--- src/rtl/toggle_event_rx_pkg.sv ---
// Shared constants for the toggle event link (transmitter and receiver).
package toggle_event_rx_pkg;

  localparam int SYNC_STAGES_MIN     = 2;
  localparam int SYNC_STAGES_MAX     = 4;
  localparam int SYNC_STAGES_DEFAULT = 2;

endpackage

--- src/rtl/toggle_event_rx_sync.sv ---
// N-stage synchronizer for the incoming toggle line; output is the last stage.
module toggle_sync
  import toggle_event_rx_pkg::*;
#(
  parameter int STAGES = SYNC_STAGES_DEFAULT
) (
  input  logic clk,
  input  logic async_reset_n,
  input  logic d,
  output logic q
);

  if (STAGES < SYNC_STAGES_MIN || STAGES > SYNC_STAGES_MAX) begin : g_bad_stages
    $error("toggle_sync: STAGES out of range");
  end

  logic [STAGES-1:0] sync_q;

  always_ff @(posedge clk or negedge async_reset_n) begin
    if (!async_reset_n) begin
      sync_q <= '0;
    end else begin
      sync_q <= {sync_q[STAGES-2:0], d};
    end
  end

  assign q = sync_q[STAGES-1];

endmodule

--- src/rtl/toggle_event_rx.sv ---
// Toggle-line event decoder: edge pulse, valid/ready flag, saturating count, sticky overrun.
module toggle_event_rx
  import toggle_event_rx_pkg::*;
#(
  parameter int SYNC_STAGES = SYNC_STAGES_DEFAULT,
  parameter int CNT_W       = 8
) (
  input  logic             clk,
  input  logic             async_reset_n,
  input  logic             t_in,
  input  logic             ev_ready,
  input  logic             clr,
  output logic             level,
  output logic             ev_pulse,
  output logic             ev_valid,
  output logic             overrun,
  output logic [CNT_W-1:0] ev_count
);

  localparam logic [CNT_W-1:0] CNT_MAX = '1;

  logic prev;
  logic edge_det;
  logic ovr_cond;

  toggle_sync #(.STAGES(SYNC_STAGES)) u_sync (
    .clk           (clk),
    .async_reset_n (async_reset_n),
    .d             (t_in),
    .q             (level)
  );

  assign edge_det = level ^ prev;
  assign ovr_cond = edge_det && ev_valid && !ev_ready;

  always_ff @(posedge clk or negedge async_reset_n) begin
    if (!async_reset_n) begin
      prev     <= 1'b0;
      ev_pulse <= 1'b0;
      ev_valid <= 1'b0;
      overrun  <= 1'b0;
      ev_count <= '0;
    end else begin
      prev     <= level;
      ev_pulse <= edge_det;

      // A new edge wins over an acceptance in the same cycle.
      if (edge_det) begin
        ev_valid <= 1'b1;
      end else if (ev_ready) begin
        ev_valid <= 1'b0;
      end

      // clr takes effect first, then the same cycle's event is applied on top.
      if (clr) begin
        overrun  <= ovr_cond;
        ev_count <= edge_det ? CNT_W'(1) : '0;
      end else begin
        if (ovr_cond) begin
          overrun <= 1'b1;
        end
        if (edge_det && ev_count != CNT_MAX) begin
          ev_count <= ev_count + CNT_W'(1);
        end
      end
    end
  end

endmodule

--- config.mk ---
export PLATFORM = asap7
export DESIGN_NAME = toggle_event_rx
export DESIGN_NICKNAME = d
export VERILOG_FILES = /design/src/rtl/toggle_event_rx_pkg.sv /design/src/rtl/toggle_event_rx_sync.sv /design/src/rtl/toggle_event_rx.sv
export SDC_FILE = /design/constraint.sdc
export NUM_CORES = 1
export LEC_CHECK = 0
export BUFFER_PORTS_ARGS = -buffer_cell BUFx2_ASAP7_75t_R
export CAP_MARGIN = 20
export CORE_MARGIN = 3
export CORE_UTILIZATION = 52
export CORNER = BC
export DETAILED_ROUTE_END_ITERATION = 6
export PLACE_DENSITY_LB_ADDON = 0.1
export SETUP_SLACK_MARGIN = 20.0
export SYNTH_ARGS = -nofsm -noshare
export SYNTH_HDL_FRONTEND = slang
export SYNTH_SLANG_ARGS = --single-unit
--- constraint.sdc ---
# times in ps, capacitances in fF
create_clock -name clk -period 216 [get_ports clk]
set_clock_uncertainty 20 [all_clocks]
set_input_delay 32.4 -clock clk [delete_from_list [all_inputs] [get_ports clk]]
set_output_delay 32.4 -clock clk [all_outputs]
set_load 5 [all_outputs]
==> results.cfg, run 1 <==
[clock_tree]
clockBufferDepth = 2
clk_latency_ps = 31
cts_buffers = 3
clk_pin_slew_ps = 19
cts.sinks = 14
htree_num_levels = 1
clock-root-buffer = BUFx2
cts_tree = built

[timing]
drv_slew = 0
worstMarginPinSlew_ps = 45.3
slew_headroom = 0.858
fin_crit_sh = 0.874
setup_tns_ps = 0
rsz0062_at_grt = no
hold_violations = 0
setup_viol = 0
fin_crit_ps = 189
max_clock_freq_mhz = 5290

[power_and_ir_drop]
p_switching_uw = 68.2
pwr-share-seq = 0.396
combPwrFrac = 0.252
clockPowerShare = 0.352
internal-power_uw = 134
switching_share = 0.338
ir_drop_v = 0.00536
p_per_area_mw_per_mm2 = 15600
leakagePower_uw = 0.00573

[worst_setup_path]
end_kind = flop
cp_cell_sequence = OR4x2 -> OR3x4 -> AOI21x1 -> OA21x2
path_buf_inv = 0
path_delay_family = simple AND/OR/NAND/NOR gates
crit_type = flop to flop
worstPathRequired_ps = 215
cp_max_fo = 5
arrival_ps = 188
worstSetupStartpointType = flop
slowest_delay_ps = 54
slowest_stage = DFFASRHQNx1

[synthesis]
synth_area_per_cell_um2 = 0.156
netlist.area_leader.share = 0.567
synth_compound_area_frac = 0.202
yosys.area.top_type = DFFASRHQNx1
synth_ff_type = DFFASRHQNx1
synth_cell_types = 21
ys_ff_latch = 14
synth_fa_ha_area_frac = 0
syn_area_um2 = 9.36
synth.most_common_cell = INVx1
synthArstFlopShare = 1.00
ys_top_cells_by_count = INVx1 (15), DFFASRHQNx1 (14), AO21x1 (5), OA211x2 (4), NOR2x1 (3)
yosysWarningCount = 1
synth-simple-area-share = 0.128
yosysSeqAreaShare = 0.567
synth_comb_area_leader = compound AO/OA/AOI/OAI gates
syn_inst = 60
yosys.area_share.xor_xnor = 0.0187
synth.area.top_cells = DFFASRHQNx1 (57%), INVx1 (7.0%), OA211x2 (5.0%)

[cells_and_area]
diodes = 0
area_delta_synth_final_pct = 38.0
fin_area_um2 = 12.9
fill_cells = 79
fin_nets = 107
drive_gt1_frac = 0.396

[placement]
placed_cell_area_um2 = 12.1
dpl.hpwl_um = 165
gp_congestion = 0.504
port_buffers = 16

[routing]
first_pass_iters = 2
wl_um = 200
viasPerCell = 5.27
ant_nets = 0
dr_total_vias = 680
wl_per_cell_um = 1.55
drcViolationCount = 0
first_iter_violations = 5

[floorplanning]
io_pins = 17
core-area_um2 = 15.9
placementRows = 14
die_width_um = 10.2
fp.dieH_um = 10.2
dieArea_um2 = 105
initial_utilization = 0.588

[global_routing]
gr-total-overflow = 0
grt_first_pass_wirelength_um = 311
track_usage = 0.0241
grt_start_max_net_pins = 15
grt_pass1_vias = 637

[worst_hold_path]
hp-class = primary input to flop

[run]
cap_violations = 0

[outcome]
outcome = completed
registers in the layout (all words and copies together), names as in the netlist:
| signal | cells |
|---|---|
| ev_count | 8 |
| ev_pulse | 1 |
| ev_valid | 1 |
| overrun | 1 |
| prev | 1 |
| u_sync.sync_q | 2 |
cell usage in the layout, fill, tap and decap left out:
master and instances:
AND3x2 1, AO21x1 5, AO221x1 1, AO32x1 1, AOI211x1 1, AOI21x1 1
BUFx2 25, BUFx3 2, BUFx8 1, DFFASRHQNx1 14, INVx1 15, INVx4 1
NOR2x1 3, NOR3x1 1, OA211x2 4, OA21x2 2, OAI21x1 2, OR2x4 1
OR3x1 1, OR3x4 1, OR4x1 1, OR4x2 2, TIEHIx1 14, XNOR2x1 1
layout make-up:
type                       instances  area, um2  share of cell area
timing repair buffer              24       1.78               0.138
tie                               14      0.612              0.0474
clock buffer                       4      0.394              0.0305
inverter                          16      0.744              0.0576
multi-input combinational         29       3.27               0.253
sequential                        14       5.31               0.411
tap                               28      0.816              0.0632
worst paths after layout:
path	cells past startpoint	endpoint	slack, ps	from
min reg2reg	1	u_sync.sync_q[1]$_DFF_PN0_	14	u_sync.sync_q[0]$_DFF_PN0_
max	4	ev_count[6]$_DFFE_PN0P_	27	ev_count[1]$_DFFE_PN0P_
min	3	u_sync.sync_q[0]$_DFF_PN0_	2	t_in
max reg2reg	4	ev_count[6]$_DFFE_PN0P_	27	ev_count[1]$_DFFE_PN0P_
max in group asynchronous	3	ev_count[0]$_DFFE_PN0P_	159	async_reset_n
min in group asynchronous	3	ev_count[4]$_DFFE_PN0P_	6	async_reset_n
what timing repair did:
item | in CTS | in global routing
setup buffers | 0 | 0
endpoints found under the hold margin | 18 | 0
hold buffers | 6 | 0
resized for setup | 0 | 0
routing by layer:
metal  global-route usage  vias to the layer above  wire length (um)
M5                0.00797                        0                 7
M3                 0.0472                       36               103
M2                 0.0439                      365                63
M4                 0.0190                       15                26
M7                      0                        -                 0
M1                      -                      264                 -
M6                      0                        0                 0
kinds of logic after synthesis:
| group | after synthesis |
|---|---|
| AND/OR/NAND/NOR | 11 |
| XOR/XNOR | 1 |
| AO/OA/AOI/OAI | 17 |
| other | 1 |
| flip-flops | 14 |
| buffers and inverters | 16 |
through the flow:
stage	setup WS [ps]	utilization	cells	total power (uW)	hold slack, ps
after floorplan	25.0	-	73	113	-4.50
after global placement	30.5	0.759	119	130	12.3
after detailed placement	30.5	0.759	119	131	13.8
after CTS	27.0	0.811	129	203	1.92
after global routing	23.0	0.811	129	208	1.58
final	27.1	0.811	129	202	1.89
power by group through the flow:
stage          clock network, uW  registers (uW)  logic (uW)
6_report                    71.2            79.9        50.9
5_1_grt                     74.5            80.2        53.7
4_1_cts                     71.2            80.0        51.4
3_5_place_dp                   0            81.9        48.8
3_3_place_gp                   0            81.8        48.4
2_1_floorplan                  0            83.0        30.4
worst register-to-register path: cells and delay by family (launching register included):
kind / cells / stage delay [ps]
AOI/OAI and AO/OA: 2 / 26
DFF: 1 / 54
and+or+nand+nor: 2 / 77
Power figures use the tool's default switching activity.
==> run 2: changes to the inputs <==
--- a/config.mk
+++ b/config.mk
@@ -8,7 +8,7 @@
 export BUFFER_PORTS_ARGS = -buffer_cell BUFx2_ASAP7_75t_R
 export CAP_MARGIN = 20
 export CORE_MARGIN = 3
-export CORE_UTILIZATION = 52
+export CORE_UTILIZATION = 40
 export CORNER = BC
 export DETAILED_ROUTE_END_ITERATION = 6
 export PLACE_DENSITY_LB_ADDON = 0.1
==> run 2 against run 1 <==
Against the previous run:
- critical endpoint is now ev_count[5]$_DFFE_PN0P_
- register-to-register slack is essentially flat
- critical path type unchanged
- sequential cell count unchanged
- utilization fell by 21 points
- highest routed layer unchanged
- global-route usage fell by 0.25 points
- combinational power up 2%
- die area increased by 12%
- worst hold slack gained 0.74 ps
- worst setup slack got worse by 1.3 ps
==> results.cfg, run 2 (synthesis gave the netlist of run 1 again) <==
[outcome]
outcome = completed

[worst_setup_path]
cp_cell_sequence = OR4x2 -> OAI21x1 -> BUFx3 -> OAI21x1 -> OA211x2
cp_max_fo = 5
end_kind = flop
regToRegStartpoint = ev_count[1]$_DFFE_PN0P_
slowest_stage = DFFASRHQNx1
setup.worst_path.start = ev_count[1]$_DFFE_PN0P_
arrival_ps = 200
slowest_delay_ps = 54
crit_type = flop to flop
cp_common_cell = OAI21x1
worstPathRequired_ps = 226
worstSetupStartpointType = flop

[clock_tree]
htree_num_levels = 1
cts.sinks = 14
clk_pin_slew_ps = 19
cts_tree = built
clock-root-buffer = BUFx2
cts_setup_buffers = 0
clockBufferDepth = 2
cts_buffers = 3
clk_latency_ps = 31

[cells_and_area]
area_delta_synth_final_pct = 40.8
largest_reg_flops = 8
regMostFlops = ev_count
final_common_cell = BUFx2
fin_nets = 108
largestRegisters = ev_count x8, u_sync.sync_q x2
diodes = 0
fill_cells = 141
drive_gt1_frac = 0.402
final_cell_mix = BUFx2 (25), INVx1 (15), DFFASRHQNx1 (14), TIEHIx1 (14), AO21x1 (5)
instances_no_fill = 136

[routing]
wl_per_cell_um = 1.49
dr_total_vias = 669
wl_m3_um = 92
drt-m2-wl_um = 67
dr_wl_m4_um = 31
first_iter_violations = 9
first_pass_iters = 3
wl_um = 203
ant_nets = 0
drcViolationCount = 0
viasPerCell = 4.92

[timing]
fin_crit_ps = 190
hold_slack_ps = 2.64
setup_viol = 0
rsz0062_at_grt = no
slew_headroom = 0.853
fin_crit_sh = 0.880
hold_violations = 0
max_clock_freq_mhz = 5260
drv_slew = 0
setup_tns_ps = 0
layout_setup_ws_ps = 25.8
worstMarginPinSlew_ps = 47.1

[worst_hold_path]
hp-class = primary input to flop
worstHoldStart = t_in

[power_and_ir_drop]
leakagePower_uw = 0.00587
p_per_area_mw_per_mm2 = 15400
finalPower_uw = 203
ir_drop_v = 0.00401

[global_routing]
track_usage = 0.0216
grt_pass1_vias = 689
grt_first_pass_wirelength_um = 327
grt_start_max_net_pins = 15
gr-total-overflow = 0

[floorplanning]
die_width_um = 10.8
dieArea_um2 = 117
io_pins = 17
core-area_um2 = 22.1
initial_utilization = 0.424
placementRows = 17
fp.dieH_um = 10.8

[placement]
dpl.hpwl_um = 159
dp.cells = 126
port_buffers = 16
dp_slack_ps = 28.0
gp_congestion = 0.486

[run]
cap_violations = 0
## run 2: changes by cell type in the layout (fill, tap and decap cells not counted), sizes merged
cell,previous run,this run
BUF,28,29
## run 2: cell type report
type	count	area (um2)	area share
Tie cell	14	0.612	0.0465
Inverter	16	0.744	0.0564
Clock buffer	4	0.394	0.0299
Sequential cell	14	5.31	0.403
Timing Repair Buffer	25	1.87	0.142
Tap cell	34	0.991	0.0752
Multi-Input combinational cell	29	3.27	0.248
## run 2: worst max-delay path, delay by kind of cell (launching register included)
family | cells | cell delay, ps
buf+inv | 1 | 20
simple gates | 1 | 40
flops | 1 | 54
compound gates | 3 | 53
## run 2: routing by layer
| layer | vias to the layer above | global-route usage | share of wire |
|---|---|---|---|
| M3 | 33 | 0.0398 | 0.45 |
| M2 | 359 | 0.0378 | 0.33 |
| M7 | - | 0 | 0 |
| M6 | 0 | 0 | 0 |
| M4 | 11 | 0.0195 | 0.15 |
| M5 | 0 | 0.0100 | 0.059 |
| M1 | 266 | - | - |
## run 2: worst paths after layout
check	endpoint	slack, ps	cells after the start
setup / recovery	ev_count[5]$_DFFE_PN0P_	26	5
hold / removal	u_sync.sync_q[0]$_DFF_PN0_	3	3
setup reg to reg	ev_count[5]$_DFFE_PN0P_	26	5
hold reg to reg	u_sync.sync_q[1]$_DFF_PN0_	12	1
max in group asynchronous	ev_count[3]$_DFFE_PN0P_	159	3
min in group asynchronous	ev_count[4]$_DFFE_PN0P_	4	3
## run 2: report_power, final
part	switching, uW	internal [uW]
sequential	3.92	75.4
combinational	32.5	19.5
clock	32.7	39.5
total	69.2	134
## run 2: through the flow
stage	area, um2	utilization
6_report	13.2	0.597
3_3_place_gp	12.3	0.560
4_1_cts	13.2	0.597
2_1_floorplan	9.93	-
3_5_place_dp	12.3	0.560
5_1_grt	13.2	0.597
## run 2: what timing repair did
| item | CTS | global route |
|---|---|---|
| hold buffers | 6 | 0 |
| hold endpoints to repair | 19 | 0 |
| gates resized for setup | 0 | 0 |
==> run 3: changes to the inputs <==
--- a/config.mk
+++ b/config.mk
@@ -7,7 +7,7 @@
 export LEC_CHECK = 0
 export BUFFER_PORTS_ARGS = -buffer_cell BUFx2_ASAP7_75t_R
 export CAP_MARGIN = 20
-export CORE_MARGIN = 3
+export CORE_MARGIN = 1
 export CORE_UTILIZATION = 40
 export CORNER = BC
 export DETAILED_ROUTE_END_ITERATION = 6
==> run 3 against run 2 <==
Against the previous run:
- cell count increased by 2.2%
- clock power up 0.6%
- sequential cell count stayed put
- cell area grew 1.9%
- critical path type unchanged
- largest power group unchanged
==> results.cfg, run 3 (synthesis gave the netlist of run 1 again) <==
[outcome]
outcome = completed

[routing]
wl_um = 187
dr_total_vias = 708
first_iter_violations = 17
drcViolationCount = 0
first_pass_iters = 2
ant_nets = 0
viasPerCell = 5.09
wl_per_cell_um = 1.35

[worst_setup_path]
worstRegToRegCells = 4
end_kind = flop
regToRegStartpoint = ev_count[4]$_DFFE_PN0P_
crit_type = flop to flop
cp_max_fo = 8
worstSetupStartpointType = flop
worstPathRequired_ps = 217
setup.worst_path.start = ev_count[4]$_DFFE_PN0P_
arrival_ps = 191

[global_routing]
busiest_layer = M3
grt_start_max_net_pins = 15
use_m2 = 0.102
grt_first_pass_wirelength_um = 316
gr-total-overflow = 0
grt_use_m4 = 0.0267
grt_pass1_vias = 760
grt_use_m3 = 0.122
track_usage = 0.0581

[cells_and_area]
final_common_cell = BUFx2
largestRegisters = ev_count x8, u_sync.sync_q x2
final_cell_mix = BUFx2 (26), INVx1 (15), DFFASRHQNx1 (14), TIEHIx1 (14)
multiInputGateArea_um2 = 3.27
seq_area_um2 = 5.31
diodes = 0
drive_gt1_frac = 0.419
fin_nets = 111
fill_cells = 132
postLayoutCoreUtil = 0.609
regMostFlops = ev_count
area_delta_synth_final_pct = 43.5
largest_reg_flops = 8

[floorplanning]
io_pins = 17
initial_utilization = 0.424
placementRows = 17
core-area_um2 = 22.1
dieArea_um2 = 46.7
die_width_um = 6.84
fp.dieH_um = 6.84

[clock_tree]
cts.sinks = 14
clock-root-buffer = BUFx2
clk_pin_slew_ps = 19
clk_latency_ps = 32
cts_buffers = 3
htree_num_levels = 1
cts-resized-gates = 0
clockBufferDepth = 2
cts_tree = built

[timing]
drv_slew = 0
max_clock_freq_mhz = 5270
setup_tns_ps = 0
fin_crit_sh = 0.879
slew_headroom = 0.855
setup_viol = 0
worstMarginPinSlew_ps = 46.4
fin_crit_ps = 190
rsz0062_at_grt = no
hold_violations = 0

[placement]
port_buffers = 16
gp_congestion = 0.511
dpl.hpwl_um = 143

[worst_hold_path]
worstHoldStart = clr
hold_depth = 3
hp-class = primary input to flop

[power_and_ir_drop]
ir_drop_v = 0.00363
p_per_area_mw_per_mm2 = 15200
leakagePower_uw = 0.00627

[run]
cap_violations = 0
==> run 3: power breakdown <==
group / leakage (uW) / internal [uW] / switching (uW)
logic: 0.00445 / 20.1 / 33.0
registers: 0.00154 / 75.4 / 3.57
clock network: 0.000283 / 39.5 / 33.1
total: 0.00627 / 135 / 69.7
==> run 3: area by class of cell <==
cell class	instances	share of cell area
Tap cell	34	0.0738
Timing Repair Buffer	28	0.157
Multi-Input combinational cell	29	0.243
Tie cell	14	0.0456
Sequential cell	14	0.395
Inverter	16	0.0554
Clock buffer	4	0.0293
==> run 3: worst paths after layout <==
| kind | endpoint | slack, ps |
|---|---|---|
| setup reg to reg | ev_count[1]$_DFFE_PN0P_ | 26 |
| hold reg to reg | u_sync.sync_q[1]$_DFF_PN0_ | 11 |
| hold / removal | ev_count[2]$_DFFE_PN0P_ | 3 |
| min in group asynchronous | u_sync.sync_q[0]$_DFF_PN0_ | 5 |
| setup / recovery | ev_count[1]$_DFFE_PN0P_ | 26 |
| max in group asynchronous | ev_count[4]$_DFFE_PN0P_ | 160 |
==> run 3: critical path, cell delays in order, from the launching register on <==
cell and delay [ps]:
DFFASRHQNx1 54, OR4x1 35, OAI21x1 27, OR3x1 22
AND3x2 21
==> run 3: per-layer routing <==
layer	up-vias	wire length (um)
M7	-	0
M6	0	0
M5	0	10
M4	12	15
M3	32	95
M2	392	65
M1	272	-
==> run 3: repair_timing <==
action                                 4_1_cts  5_1_grt
setup buffers                                0        1
gates cloned                                 0        0
pin swaps                                    1        0
hold buffers                                 6        1
setup endpoints to repair                    1        1
endpoints found under the hold margin       19        1
==> run 3: through the flow <==
step                      worst slack (ps)  hold slack (ps)  total power, uW  instances  instance area, um2
after floorplan                       25.0            -4.50              113         73                9.93
after global placement                25.0             11.0              129        127                12.4
after detailed placement              21.8             12.5              130        127                12.4
after CTS                             21.0             1.28              204        137                13.3
after global routing                  22.5             2.28              211        139                13.4
final                                 26.1             3.29              205        139                13.4
